--- config.mk ---
export PLATFORM = ihp-sg13g2
export DESIGN_NAME = alu_seq
export DESIGN_NICKNAME = d
export VERILOG_FILES = /design/src/rtl/alu_seq.sv
export SDC_FILE = /design/constraint.sdc
export NUM_CORES = 1
export LEC_CHECK = 0
export BUFFER_PORTS_ARGS = -buffer_cell sg13g2_buf_2
export CAP_MARGIN = 30
export CORE_MARGIN = 24
export CORE_UTILIZATION = 63
export DETAILED_ROUTE_END_ITERATION = 10
export PLACE_DENSITY = 0.85
export SLEW_MARGIN = 20
export SYNTH_ARGS = -nofsm -noshare
export SYNTH_HDL_FRONTEND = slang
export SYNTH_SLANG_ARGS = --single-unit
--- constraint.sdc ---
create_clock -name clk -period 5.5 [get_ports clk]
set_clock_uncertainty 0.1 [all_clocks]
set_input_delay 0 -clock clk [delete_from_list [all_inputs] [get_ports clk]]
set_output_delay 0 -clock clk [all_outputs]
set_load 0.05 [all_outputs]
--- src/rtl/alu_seq.sv ---
// alu_seq: registered multi-cycle ALU with valid/ready handshakes, flags and a sticky carry.
// Define ALU_SEQ_MUL_EN to enable the iterative shift-add multiplier on opcode 1101.
module alu_seq #(
    parameter int WIDTH = 8,
    localparam int SHW = $clog2(WIDTH)
) (
    input  logic             clk,
    input  logic             rst,
    input  logic             in_valid,
    output logic             in_ready,
    input  logic [WIDTH-1:0] a,
    input  logic [WIDTH-1:0] b,
    input  logic [3:0]       op,
    output logic             out_valid,
    input  logic             out_ready,
    output logic [WIDTH-1:0] result,
    output logic             carry,
    output logic             zero,
    output logic             neg,
    output logic             ovf,
    output logic             err,
    output logic             busy
);
    // Counter needs one extra bit so it can hold WIDTH for the multiplier.
    localparam int CW = SHW + 1;

    localparam logic [3:0] OP_ADD  = 4'h0;
    localparam logic [3:0] OP_SUB  = 4'h1;
    localparam logic [3:0] OP_AND  = 4'h2;
    localparam logic [3:0] OP_OR   = 4'h3;
    localparam logic [3:0] OP_XOR  = 4'h4;
    localparam logic [3:0] OP_NOT  = 4'h5;
    localparam logic [3:0] OP_SHL1 = 4'h6;
    localparam logic [3:0] OP_SHR1 = 4'h7;
    localparam logic [3:0] OP_ADC  = 4'h8;
    localparam logic [3:0] OP_SBB  = 4'h9;
    localparam logic [3:0] OP_SHL  = 4'hA;
    localparam logic [3:0] OP_SHR  = 4'hB;
    localparam logic [3:0] OP_ASR  = 4'hC;
`ifdef ALU_SEQ_MUL_EN
    localparam logic [3:0] OP_MUL  = 4'hD;
`endif

    typedef enum logic [1:0] {IDLE = 2'd0, BUSY = 2'd1, DONE = 2'd2} state_e;

    state_e           state_q, state_d;
    logic [WIDTH-1:0] work_q, work_d;
    logic [CW-1:0]    cnt_q, cnt_d;
    logic [3:0]       op_q, op_d;
    logic [WIDTH-1:0] result_q, result_d;
    logic             carry_q, carry_d, zero_q, zero_d, neg_q, neg_d;
    logic             ovf_q, ovf_d, err_q, err_d;
    logic             carry_flag_q, carry_flag_d;
`ifdef ALU_SEQ_MUL_EN
    logic [2*WIDTH-1:0] prod_q, prod_d, mcand_q, mcand_d;
    logic [WIDTH-1:0]   mplier_q, mplier_d;
`endif

    logic             cin;
    logic [WIDTH:0]   sum_ext, diff_ext;
    logic [SHW-1:0]   amt;
    logic             fin, fin_carry, fin_ovf, fin_err, shift_out;
    logic [WIDTH-1:0] fin_res;

    // The sticky carry only feeds ADC/SBB; ADD/SUB see a zero carry-in.
    always_comb begin
        cin      = (op == OP_ADC || op == OP_SBB) ? carry_flag_q : 1'b0;
        sum_ext  = {1'b0, a} + {1'b0, b} + {{WIDTH{1'b0}}, cin};
        diff_ext = {1'b0, a} - {1'b0, b} - {{WIDTH{1'b0}}, cin};
        amt      = b[SHW-1:0];
    end

    always_comb begin
        state_d      = state_q;
        work_d       = work_q;
        cnt_d        = cnt_q;
        op_d         = op_q;
        result_d     = result_q;
        carry_d      = carry_q;
        zero_d       = zero_q;
        neg_d        = neg_q;
        ovf_d        = ovf_q;
        err_d        = err_q;
        carry_flag_d = carry_flag_q;
        fin          = 1'b0;
        fin_res      = '0;
        fin_carry    = 1'b0;
        fin_ovf      = 1'b0;
        fin_err      = 1'b0;
        shift_out    = 1'b0;
`ifdef ALU_SEQ_MUL_EN
        prod_d       = prod_q;
        mcand_d      = mcand_q;
        mplier_d     = mplier_q;
`endif
        unique case (state_q)
            IDLE: begin
                if (in_valid) begin
                    op_d   = op;
                    work_d = a;
                    case (op)
                        OP_ADD, OP_ADC: begin
                            fin       = 1'b1;
                            fin_res   = sum_ext[WIDTH-1:0];
                            fin_carry = sum_ext[WIDTH];
                            fin_ovf   = (a[WIDTH-1] == b[WIDTH-1]) && (sum_ext[WIDTH-1] != a[WIDTH-1]);
                        end
                        OP_SUB, OP_SBB: begin
                            fin       = 1'b1;
                            fin_res   = diff_ext[WIDTH-1:0];
                            fin_carry = diff_ext[WIDTH];
                            fin_ovf   = (a[WIDTH-1] != b[WIDTH-1]) && (diff_ext[WIDTH-1] != a[WIDTH-1]);
                        end
                        OP_AND: begin fin = 1'b1; fin_res = a & b; end
                        OP_OR:  begin fin = 1'b1; fin_res = a | b; end
                        OP_XOR: begin fin = 1'b1; fin_res = a ^ b; end
                        OP_NOT: begin fin = 1'b1; fin_res = ~a; end
                        OP_SHL1: begin
                            fin       = 1'b1;
                            fin_res   = a << 1;
                            fin_carry = a[WIDTH-1];
                        end
                        OP_SHR1: begin
                            fin       = 1'b1;
                            fin_res   = a >> 1;
                            fin_carry = a[0];
                        end
                        OP_SHL, OP_SHR, OP_ASR: begin
                            cnt_d = {1'b0, amt};
                            if (amt == '0) begin
                                fin     = 1'b1;
                                fin_res = a;
                            end else begin
                                state_d = BUSY;
                            end
                        end
`ifdef ALU_SEQ_MUL_EN
                        OP_MUL: begin
                            prod_d   = '0;
                            mcand_d  = {{WIDTH{1'b0}}, a};
                            mplier_d = b;
                            cnt_d    = CW'(WIDTH);
                            state_d  = BUSY;
                        end
`endif
                        default: begin
                            fin     = 1'b1;
                            fin_err = 1'b1;
                        end
                    endcase
                end
            end
            BUSY: begin
                cnt_d = cnt_q - CW'(1);
                case (op_q)
                    OP_SHL: begin shift_out = work_q[WIDTH-1]; work_d = work_q << 1; end
                    OP_SHR: begin shift_out = work_q[0]; work_d = work_q >> 1; end
                    OP_ASR: begin shift_out = work_q[0]; work_d = {work_q[WIDTH-1], work_q[WIDTH-1:1]}; end
                    default: ;
                endcase
                fin_res   = work_d;
                fin_carry = shift_out;
`ifdef ALU_SEQ_MUL_EN
                if (op_q == OP_MUL) begin
                    prod_d    = prod_q + (mplier_q[0] ? mcand_q : '0);
                    mcand_d   = mcand_q << 1;
                    mplier_d  = mplier_q >> 1;
                    fin_res   = prod_d[WIDTH-1:0];
                    fin_carry = |prod_d[2*WIDTH-1:WIDTH];
                end
`endif
                if (cnt_q == CW'(1)) begin
                    fin = 1'b1;
                end
            end
            DONE: begin
                if (out_ready) begin
                    state_d = IDLE;
                end
            end
            default: state_d = IDLE;
        endcase

        // Flags and the sticky carry are captured once, on entry to DONE.
        if (fin) begin
            state_d  = DONE;
            result_d = fin_res;
            carry_d  = fin_carry;
            zero_d   = (fin_res == '0);
            neg_d    = fin_res[WIDTH-1];
            ovf_d    = fin_ovf;
            err_d    = fin_err;
            if (!fin_err) begin
                carry_flag_d = fin_carry;
            end
        end
    end

    always_ff @(posedge clk or posedge rst) begin
        if (rst) begin
            state_q      <= IDLE;
            work_q       <= '0;
            cnt_q        <= '0;
            op_q         <= '0;
            result_q     <= '0;
            carry_q      <= 1'b0;
            zero_q       <= 1'b0;
            neg_q        <= 1'b0;
            ovf_q        <= 1'b0;
            err_q        <= 1'b0;
            carry_flag_q <= 1'b0;
`ifdef ALU_SEQ_MUL_EN
            prod_q       <= '0;
            mcand_q      <= '0;
            mplier_q     <= '0;
`endif
        end else begin
            state_q      <= state_d;
            work_q       <= work_d;
            cnt_q        <= cnt_d;
            op_q         <= op_d;
            result_q     <= result_d;
            carry_q      <= carry_d;
            zero_q       <= zero_d;
            neg_q        <= neg_d;
            ovf_q        <= ovf_d;
            err_q        <= err_d;
            carry_flag_q <= carry_flag_d;
`ifdef ALU_SEQ_MUL_EN
            prod_q       <= prod_d;
            mcand_q      <= mcand_d;
            mplier_q     <= mplier_d;
`endif
        end
    end

    // Handshake: a transfer happens on a rising edge where valid and ready are both high.
    assign in_ready  = (state_q == IDLE) && !rst;
    assign out_valid = (state_q == DONE);
    assign busy      = (state_q != IDLE);
    assign result    = result_q;
    assign carry     = carry_q;
    assign zero      = zero_q;
    assign neg       = neg_q;
    assign ovf       = ovf_q;
    assign err       = err_q;
endmodule
==> results of run 1 <==
==> stage by stage <==
stage	setup WS, ps	utilization, %
finish	3326	69.77
global route	3164	69.77
CTS	3372	69.77
detailed placement	3398	67.23
global placement	3443	67.23
floorplan	3717	-
==> how the worst min path moves through the flow <==
stage               startpoint          to  slack, ps
finish                    a[7]         ovf         70
global route              a[7]         ovf         90
CTS                       a[7]         ovf         40
detailed placement   out_ready  state_q[1]        100
global placement     out_ready  state_q[1]         90
floorplan                  rst    in_ready         20
==> metal layers <==
| layer | up-vias | wire [um] | part of all wire (%) | global-route usage (%) |
|---|---|---|---|---|
| Metal5 | - | 70 | 0.51 | 0 |
| Metal2 | 1715 | 6870 | 50 | 22.95 |
| Metal4 | 11 | 1091 | 7.9 | 0.3422 |
| Metal3 | 193 | 5820 | 42 | 13.03 |
| Metal1 | 1836 | - | - | - |
==> critical path: stages, from the launching register on <==
cell and delay [ps]:
dfrbpq_1 250, nor2b_1 320, nand2_1 160, nor4_1 160, a21oi_1 210, inv_1 160, o21ai_1 80, a21o_1 140
or2_1 120, or4_1 160, nor4_2 90, a21o_1 100
==> repair_timing <==
action	4_1_cts	5_1_grt
setup buffers	0	0
hold buffers	6	0
endpoints found under the hold margin	8	0
==> power groups by stage <==
stage | registers, mW | clock network, mW | logic, mW
floorplan | 0.535 | 0 | 0.326
global placement | 0.499 | 0 | 0.471
detailed placement | 0.502 | 0 | 0.483
CTS | 0.500 | 0.115 | 0.488
global route | 0.509 | 0.127 | 0.541
finish | 0.500 | 0.114 | 0.495
==> final cells by class <==
class                           instances  area, um^2  area share (%)
Clock buffer                            9       130.6           2.033
Clock inverter                          1       5.443         0.08472
Inverter                               23       125.2           1.949
Multi-Input combinational cell        397        3954           61.54
Sequential cell                        31        1519           23.64
Timing Repair Buffer                   78       691.3           10.76
==> sequential cells by signal, indices dropped and copies added (netlist names) <==
name / count
carry: 1
err: 1
state_q: 2
op_q: 4
carry_flag_q: 1
work_q: 8
result: 8
zero: 1
cnt_q: 4
ovf: 1
==> layout by cell type, fill, tap and decap left out <==
master,n
a21o_1,9
a21oi_1,21
a221oi_1,7
a22oi_1,29
and2_1,10
and3_1,3
and4_1,1
buf_1,33
buf_2,39
buf_4,9
dfrbpq_1,31
dlygate4sd3_1,6
inv_1,24
mux2_1,20
mux4_1,2
nand2_1,71
nand2_2,2
nand2b_1,19
nand3_1,20
nand3b_1,5
nand4_1,8
nor2_1,42
nor2b_1,13
nor2b_2,1
nor3_1,12
nor3_2,1
nor4_1,8
nor4_2,2
o21ai_1,63
or2_1,11
or3_1,1
or4_1,1
xnor2_1,12
xor2_1,3
==> logic make-up after synthesis <==
| logic type | Yosys count | share of synthesized area, % |
|---|---|---|
| flops | 31 | 25.25 |
| xor+xnor | 15 | 3.619 |
| buf+inv | 66 | 9.049 |
| simple gates | 231 | 33.30 |
| mux | 22 | 7.299 |
| compound gates | 129 | 21.49 |
==> flow_summary.ini, run 1 <==
[placement]
dp_cells = 523
portBuffers = 39
dp_hpwl_mm = 11.03
placed_area_um2 = 6191
gp_congestion = 0.5102

[worst_setup_path]
rr_endpoint = zero
crit_type = reg -> reg
cp.required_ps = 5490
worst_setup_path_start_kind = register
arrival_ps = 2170
end_kind = register
crit_path_end = zero
regToRegSetupSlack_ps = 3330
crit_start = state_q[0]
r2r_cells = 11
crit_fanout = 8
r2r-start = state_q[0]

[clock_tree]
cts-root-buf = buf_4
clk_pin_slew_ps = 40
worstSkewPairLatency_ps = 220
cts_tree = done
clock-sinks = 31
max-clock-path-buffers = 2
postCtsResizedCells = 0
ctsHtreeMaxLevel = 3
numCtsBuffers = 9

[route]
via_count = 3755
drc = 0
wirelength_mm = 13.85
drt_first_iter_violations = 338
antenna_left = 0
first_pass_iters = 5
routedWlPerCell_um = 25.70
via_per_inst = 6.967

[job]
drv_cap = 0

[timing]
tightestPinTransition_ps = 429.2
setup_violations = 0
fin_hold_ws_ps = 65.43
drv_fanout = 0
setup_tns_ps = 0
hold_viol_final = 0
rsz0062_at_grt = no
fin_crit_sh_pct = 39.53
slew_viol_final = 0
maxSlewHeadroom_pct = 82.88
period_minus_slack_ps = 2174
max_freq_mhz = 460.0

[die]
start_util_pct = 65.34
die_h_um = 145.7
core_um2 = 9208
die_w_um = 145.7
pin_count = 40
nWellTaps = 0
row_count = 25
dieArea_um2 = 21240

[power]
power_density_nw_per_um2 = 172.6
intPower_mw = 0.6836
pwr-share-comb_pct = 44.6
p_switching_mw = 0.4252
report.power.total_mw = 1.109
power_frac_clock_pct = 10.3
swShare_pct = 38.34
peakVddDrop_mv = 2.124
p_seq_share_pct = 45.1
p_leak_nw = 203.6

[grt]
grt_max_degree = 9
track_usage_pct = 8.785
grt_overflow_total = 0
first_global_vias = 3508
grt_antenna_before_repair = 0
grt_pass1_wl_mm = 22.05

[final_layout]
final_layout_size_suffix_gt1_share_pct = 10.02
nNetsFinal = 564
fin_area_um2 = 6425
area_delta_synth_final_pct = 6.785
n_antenna_cell = 0
stdcell_count = 539
fill_cells = 484

[logic_synthesis]
syn_area_per_cell_um2 = 12.18
synth_area_leader_cell = dfrbpq_1
synthTopCellsByArea = dfrbpq_1 25%, o21ai_1 9.5%, nand2_1 8.6%
synth_nets = 518
synth.most_common_cell = nand2_1
ys_warn_count = 1
synthFlopType = dfrbpq_1
synth_area_um2 = 6017
synth_top_area_share_pct = 25.25
ys_types = 35
ys_ff_latch = 31
synthCells = 494
synth-seq-area-share_pct = 25.25
synth_common_cells = 71 x nand2_1, 63 x o21ai_1, 42 x nor2_1, 31 x dfrbpq_1, 30 x buf_1

[status]
status = finished clean

[worst_hold_path]
hold_depth = 5
hp-class = in -> reg
Power figures use the tool's default switching activity.
==> run 2, diff against run 1 <==
--- a/config.mk
+++ b/config.mk
@@ -5,12 +5,13 @@
 export SDC_FILE = /design/constraint.sdc
 export NUM_CORES = 1
 export LEC_CHECK = 0
+export ABC_AREA = 1
 export BUFFER_PORTS_ARGS = -buffer_cell sg13g2_buf_2
 export CAP_MARGIN = 30
 export CORE_MARGIN = 24
-export CORE_UTILIZATION = 63
+export CORE_UTILIZATION = 54
 export DETAILED_ROUTE_END_ITERATION = 10
-export PLACE_DENSITY = 0.85
+export PLACE_DENSITY = 0.78
 export SLEW_MARGIN = 20
 export SYNTH_ARGS = -nofsm -noshare
 export SYNTH_HDL_FRONTEND = slang
==> constraint.sdc (replaced) <==
create_clock -name clk -period 1.8 [get_ports clk]
set_clock_uncertainty 0.1 [all_clocks]
set_input_delay 0 -clock clk [delete_from_list [all_inputs] [get_ports clk]]
set_output_delay 0 -clock clk [all_outputs]
set_load 0.05 [all_outputs]
==> flow_summary.ini, run 2 <==
[status]
status = finished clean

[logic_synthesis]
synthFlopType = dfrbpq_1
synth_area_leader_cell = dfrbpq_1
synth-seq-area-share_pct = 28.69
ys_ff_latch = 31
synth_top_area_share_pct = 28.69
synthTopCellsByArea = dfrbpq_1 29%, nand2_1 12%, o21ai_1 6.9%
ys_types = 30
ys_warn_count = 1
synth.most_common_cell = nand2_1
syn_area_per_cell_um2 = 11.53
synth_common_cells = 90 x nand2_1, 57 x inv_1, 41 x nor2_1, 40 x o21ai_1, 38 x nand3_1
synthCells = 459
synth_nets = 483
synth_area_um2 = 5294

[final_layout]
multiInputGateArea_um2 = 3282
n_antenna_cell = 0
fill_cells = 548
layout_common_cells = 81 x nand2_1, 56 x inv_1, 40 x nor2_1, 40 x o21ai_1, 40 x buf_2
fin_area_um2 = 5982
finish.utilization_pct = 64.02
layout.area.seq_um2 = 1520
area_delta_synth_final_pct = 12.99
final_common_cell = nand2_1
final_layout_size_suffix_gt1_share_pct = 20.68
nNetsFinal = 552

[timing]
tightestPinTransition_ps = 396.1
drv_fanout = 0
hold_viol_final = 0
max_freq_mhz = 572.4
maxSlewHeadroom_pct = 84.20
setup_violations = 0
slew_viol_final = 0
period_minus_slack_ps = 1747
rsz0062_at_grt = yes
fin_crit_sh_pct = 97.06

[power]
p_switching_mw = 1.326
intPower_mw = 2.135
p_seq_share_pct = 43.8
power_density_nw_per_um2 = 578.6
peakVddDrop_mv = 9.149
swShare_pct = 38.31
power_frac_clock_pct = 10.0
p_leak_nw = 232.4
pwr-share-comb_pct = 46.2

[worst_setup_path]
crit_path_top_delay_cell = dfrbpq_2
path_cells = nand2_2, inv_2, nand2_2, nand2_2, nand3_1, a21oi_2, buf_1, a21oi_1, o21ai_1, nand2_1, nand2_1, nand2_2, nor2_1, nand3_1, nor2_1, nand3_1, nor2_1, nand2_2, nand2_2
crit_path_end = zero
cp.required_ps = 1800
crit_type = reg -> reg
arrival_ps = 1740
cp_common_cell = nand2_2
end_kind = register
r2r-start = carry_flag_q
cpPeakStageDelay_ps = 200
crit_start = carry_flag_q
regToRegSetupSlack_ps = 50
worst_setup_path_start_kind = register
rr_endpoint = zero
r2r_cells = 19
crit_fanout = 2

[route]
drt_first_iter_violations = 185
metal3_length_mm = 5.258
antenna_left = 0
metal2_length_mm = 5.927
drc = 0
first_pass_iters = 4
routedWlPerCell_um = 22.12
wirelength_mm = 11.66
dr_wl_metal4_um = 469
highest_layer = Metal4
via_per_inst = 6.076
via_count = 3202

[die]
die_w_um = 147.0
die_h_um = 147.0
row_count = 25
pin_count = 40
start_util_pct = 56.66
dieArea_um2 = 21610
core_um2 = 9344
nWellTaps = 0

[placement]
portBuffers = 39
placed_area_um2 = 5641
gp_congestion = 0.4996
dp_hpwl_mm = 9.569

[clock_tree]
clock-sinks = 31
max-clock-path-buffers = 2
cts_tree = done
worstSkewPairLatency_ps = 220
clk_pin_slew_ps = 40
ctsHtreeMaxLevel = 3
cts-root-buf = buf_4
numCtsBuffers = 9

[grt]
track_usage_pct = 7.315
grt_antenna_before_repair = 0
grt_overflow_total = 0
grt_max_degree = 9
grt_pass1_wl_mm = 18.68
first_global_vias = 3201

[job]
drv_cap = 0

[worst_hold_path]
hp-class = in -> reg
## run 2: changes by cell type after synthesis, sizes merged, moves of 10 or more
cell	change
buf	-24
inv	+36
nand3	+18
and2	-10
mux2	-13
o21ai	-23
nand2	+46
or2	-11
## run 2: final cells by class
| class | count | area share [%] |
|---|---|---|
| timing repair buffer | 77 | 11.83 |
| inverter | 59 | 5.611 |
| sequential | 31 | 25.42 |
| multi-input combinational | 350 | 54.87 |
| clock buffer | 9 | 2.184 |
| clock inverter | 1 | 0.09099 |
## run 2: power by group through the flow
stage               sequential [mW]  combinational [mW]  clock, mW
finish                         1.52                1.60      0.345
global route                   1.54                1.75      0.379
CTS                            1.51                1.54      0.353
detailed placement             1.52                1.53          0
global placement               1.51                1.50          0
floorplan                      1.65                1.00          0
## run 2: timing repair
item	4_1_cts	5_1_grt
hold buffers	6	0
setup endpoints to repair	0	15
hold endpoints to repair	7	0
setup buffers	0	5
resized for setup	0	17
## run 2: worst min path at each step
stage                     startpoint    endpoint  depth (start not counted)
after CTS                       b[2]    cnt_q[2]                          5
after global placement     out_ready  state_q[1]                          3
after floorplan                op[3]     op_q[3]                          2
after detailed placement   out_ready  state_q[1]                          3
after global routing            b[2]    cnt_q[2]                          5
final                           b[2]    cnt_q[2]                          5
## run 2: worst max-delay path, delay by kind of cell (launching register included)
kind | cells | cell delay, ps
DFF | 1 | 200
and+or+nand+nor | 14 | 930
AOI/OAI and AO/OA | 3 | 230
buffers and inverters | 2 | 140
## run 2: logic make-up (layout without fill, tap and decap cells)
| family | after synthesis | count (layout) | synth area share [%] |
|---|---|---|---|
| xor+xnor | 10 | 10 | 2.742 |
| simple gates | 240 | 240 | 38.80 |
| mux | 7 | 7 | 2.399 |
| flops | 31 | 31 | 28.69 |
| buf+inv | 78 | 146 | 10.15 |
| compound gates | 93 | 93 | 17.23 |
## run 2: routing by layer
layer | vias to the layer above | track usage, %
Metal4 | 0 | 0.04232
Metal1 | 1666 | -
Metal5 | - | 0
Metal2 | 1448 | 17.67
Metal3 | 88 | 12.15
## run 2: stage by stage
step                      worst slack, ps  instances  setup TNS, ps  hold slack (ps)  power [mW]
final                               52.89        527              0            22.98       3.461
after global routing               -48.86        527         -166.0            35.07       3.673
after CTS                           9.860        522              0            21.36       3.411
after detailed placement            43.31        506              0            111.5       3.054
after global placement              75.94        506              0            106.9       3.011
after floorplan                     178.1        459              0          -0.6092       2.655
==> run 3, diff against run 2 <==
--- a/config.mk
+++ b/config.mk
@@ -5,11 +5,10 @@
 export SDC_FILE = /design/constraint.sdc
 export NUM_CORES = 1
 export LEC_CHECK = 0
-export ABC_AREA = 1
 export BUFFER_PORTS_ARGS = -buffer_cell sg13g2_buf_2
 export CAP_MARGIN = 30
 export CORE_MARGIN = 24
-export CORE_UTILIZATION = 54
+export CORE_UTILIZATION = 55
 export DETAILED_ROUTE_END_ITERATION = 10
 export PLACE_DENSITY = 0.78
 export SLEW_MARGIN = 20
==> flow_summary.ini, run 3 (synthesis gave the netlist of run 1 again) <==
[clock_tree]
max-clock-path-buffers = 2
numCtsBuffers = 9
clk_pin_slew_ps = 40
cts_tree = done
worstSkewPairLatency_ps = 220
cts-root-buf = buf_4
clock-sinks = 31
ctsHtreeMaxLevel = 3

[route]
wirelength_mm = 14.11
first_pass_iters = 4
via_count = 3855
via_per_inst = 6.523
drt_first_iter_violations = 324
routedWlPerCell_um = 23.88
drc = 0
antenna_left = 0

[status]
violations = negative setup slack
status = complete, but fails checks

[die]
row_count = 27
pin_count = 40
core_um2 = 10630
start_util_pct = 56.60
die_w_um = 152.6
nWellTaps = 0
die_h_um = 152.6
dieArea_um2 = 23280

[worst_setup_path]
r2r_cells = 14
crit_path_end = zero
crit_type = reg -> reg
end_kind = register
cpPeakStageDelay_ps = 190
cp_common_cell = nor4_2
crit_fanout = 4
rr_endpoint = zero
worst_setup_path_start_kind = register
arrival_ps = 1980
cp.required_ps = 1810
regToRegSetupSlack_ps = -170
path_cells = nand2_2, buf_1, nor4_2, nor4_2, buf_2, nand4_1, nand4_1, buf_2, nor4_2, nor3_2, mux2_1, a22oi_1, nor4_2, a21o_1
r2r-start = carry_flag_q
crit_start = carry_flag_q
crit_path_top_delay_cell = dfrbpq_2

[timing]
hold_viol_final = 0
period_minus_slack_ps = 1970
max_freq_mhz = 507.5
rsz0062_at_grt = yes
slew_viol_final = 0
setup_violations = 7
setup_ws_ps = -170.4
drv_fanout = 0
maxSlewHeadroom_pct = 84.12
setup_tns_ps = -880.2
tightestPinTransition_ps = 398.1
fin_crit_sh_pct = 109.5

[grt]
first_global_vias = 3691
track_usage_pct = 8.154
grt_pass1_wl_mm = 22.49
grt_antenna_before_repair = 0
grt_max_degree = 9
grt_overflow_total = 0

[power]
peakVddDrop_mv = 9.064
p_leak_nw = 264.9
power_density_nw_per_um2 = 502.9

[placement]
portBuffers = 39
dp_cells = 567
dp_hpwl_mm = 11.23
gp_congestion = 0.5240

[final_layout]
layout_common_cells = 79 x buf_1, 70 x nand2_1, 63 x o21ai_1
nNetsFinal = 616
fill_cells = 584
area_delta_synth_final_pct = 14.45
n_antenna_cell = 0
stdcell_count = 591
final_layout_size_suffix_gt1_share_pct = 12.52
multiInputGateArea_um2 = 4039
final_common_cell = buf_1
finish.utilization_pct = 64.77
layout.area.seq_um2 = 1520

[worst_hold_path]
hp-class = in -> reg

[job]
drv_cap = 0
-- run 3: layout make-up --
type                       count  area share (%)
clock buffer                   9           1.897
clock inverter                 1         0.07905
inverter                      23           1.818
multi-input combinational    397           58.66
sequential                    31           22.08
timing repair buffer         130           15.47
-- run 3: per-layer routing --
layer,vias up,global-route usage (%),wire (um),part of all wire (%)
Metal4,2,0.3486,945,6.7
Metal1,1939,-,-,-
Metal2,1746,21.17,7162,51
Metal5,-,0,9,0.064
Metal3,168,12.18,5995,42
-- run 3: timing repair --
action                                  4_1_cts  5_1_grt
resized for setup                             1       15
endpoints found under the setup margin        6       10
setup buffers                                 7        4
pin swaps                                    12       25
endpoints found under the hold margin         6        0
hold buffers                                  4        0
-- run 3: per-stage QoR --
| stage | setup slack [ps] | power, mW | instance area (um^2) | hold WS [ps] |
|---|---|---|---|---|
| after floorplan | 17.49 | 2.630 | 6017 | 23.74 |
| after global placement | -75.48 | 3.011 | 6516 | 92.26 |
| after detailed placement | -128.8 | 3.051 | 6516 | 101.4 |
| after CTS | -103.6 | 3.424 | 6771 | 25.32 |
| after global routing | -319.8 | 3.677 | 6886 | 37.19 |
| final | -170.4 | 3.463 | 6886 | 37.47 |
-- run 3: power breakdown --
group          switching [mW]  total, mW  internal [mW]
Clock                   0.167      0.351          0.184
Combinational           0.980       1.59          0.607
Sequential              0.166       1.53           1.36
-- run 3: worst min path at each step --
stage / cells past startpoint / start / slack, ps / to
2_1_floorplan: 1 / rst / 20 / in_ready
3_3_place_gp: 3 / out_ready / 90 / state_q[1]
3_5_place_dp: 3 / out_ready / 100 / state_q[1]
4_1_cts: 5 / b[7] / 30 / ovf
5_1_grt: 4 / b[2] / 40 / cnt_q[2]
6_report: 4 / b[2] / 40 / cnt_q[2]
-- run 3: worst max-delay path, delay by kind of cell, from the launching register on --
kind | cells | cell delay, ps
AND/OR/NAND/NOR | 8 | 890
buffers and inverters | 3 | 350
flip-flops | 1 | 190
AO/OA/AOI/OAI | 2 | 180
multiplexers | 1 | 140
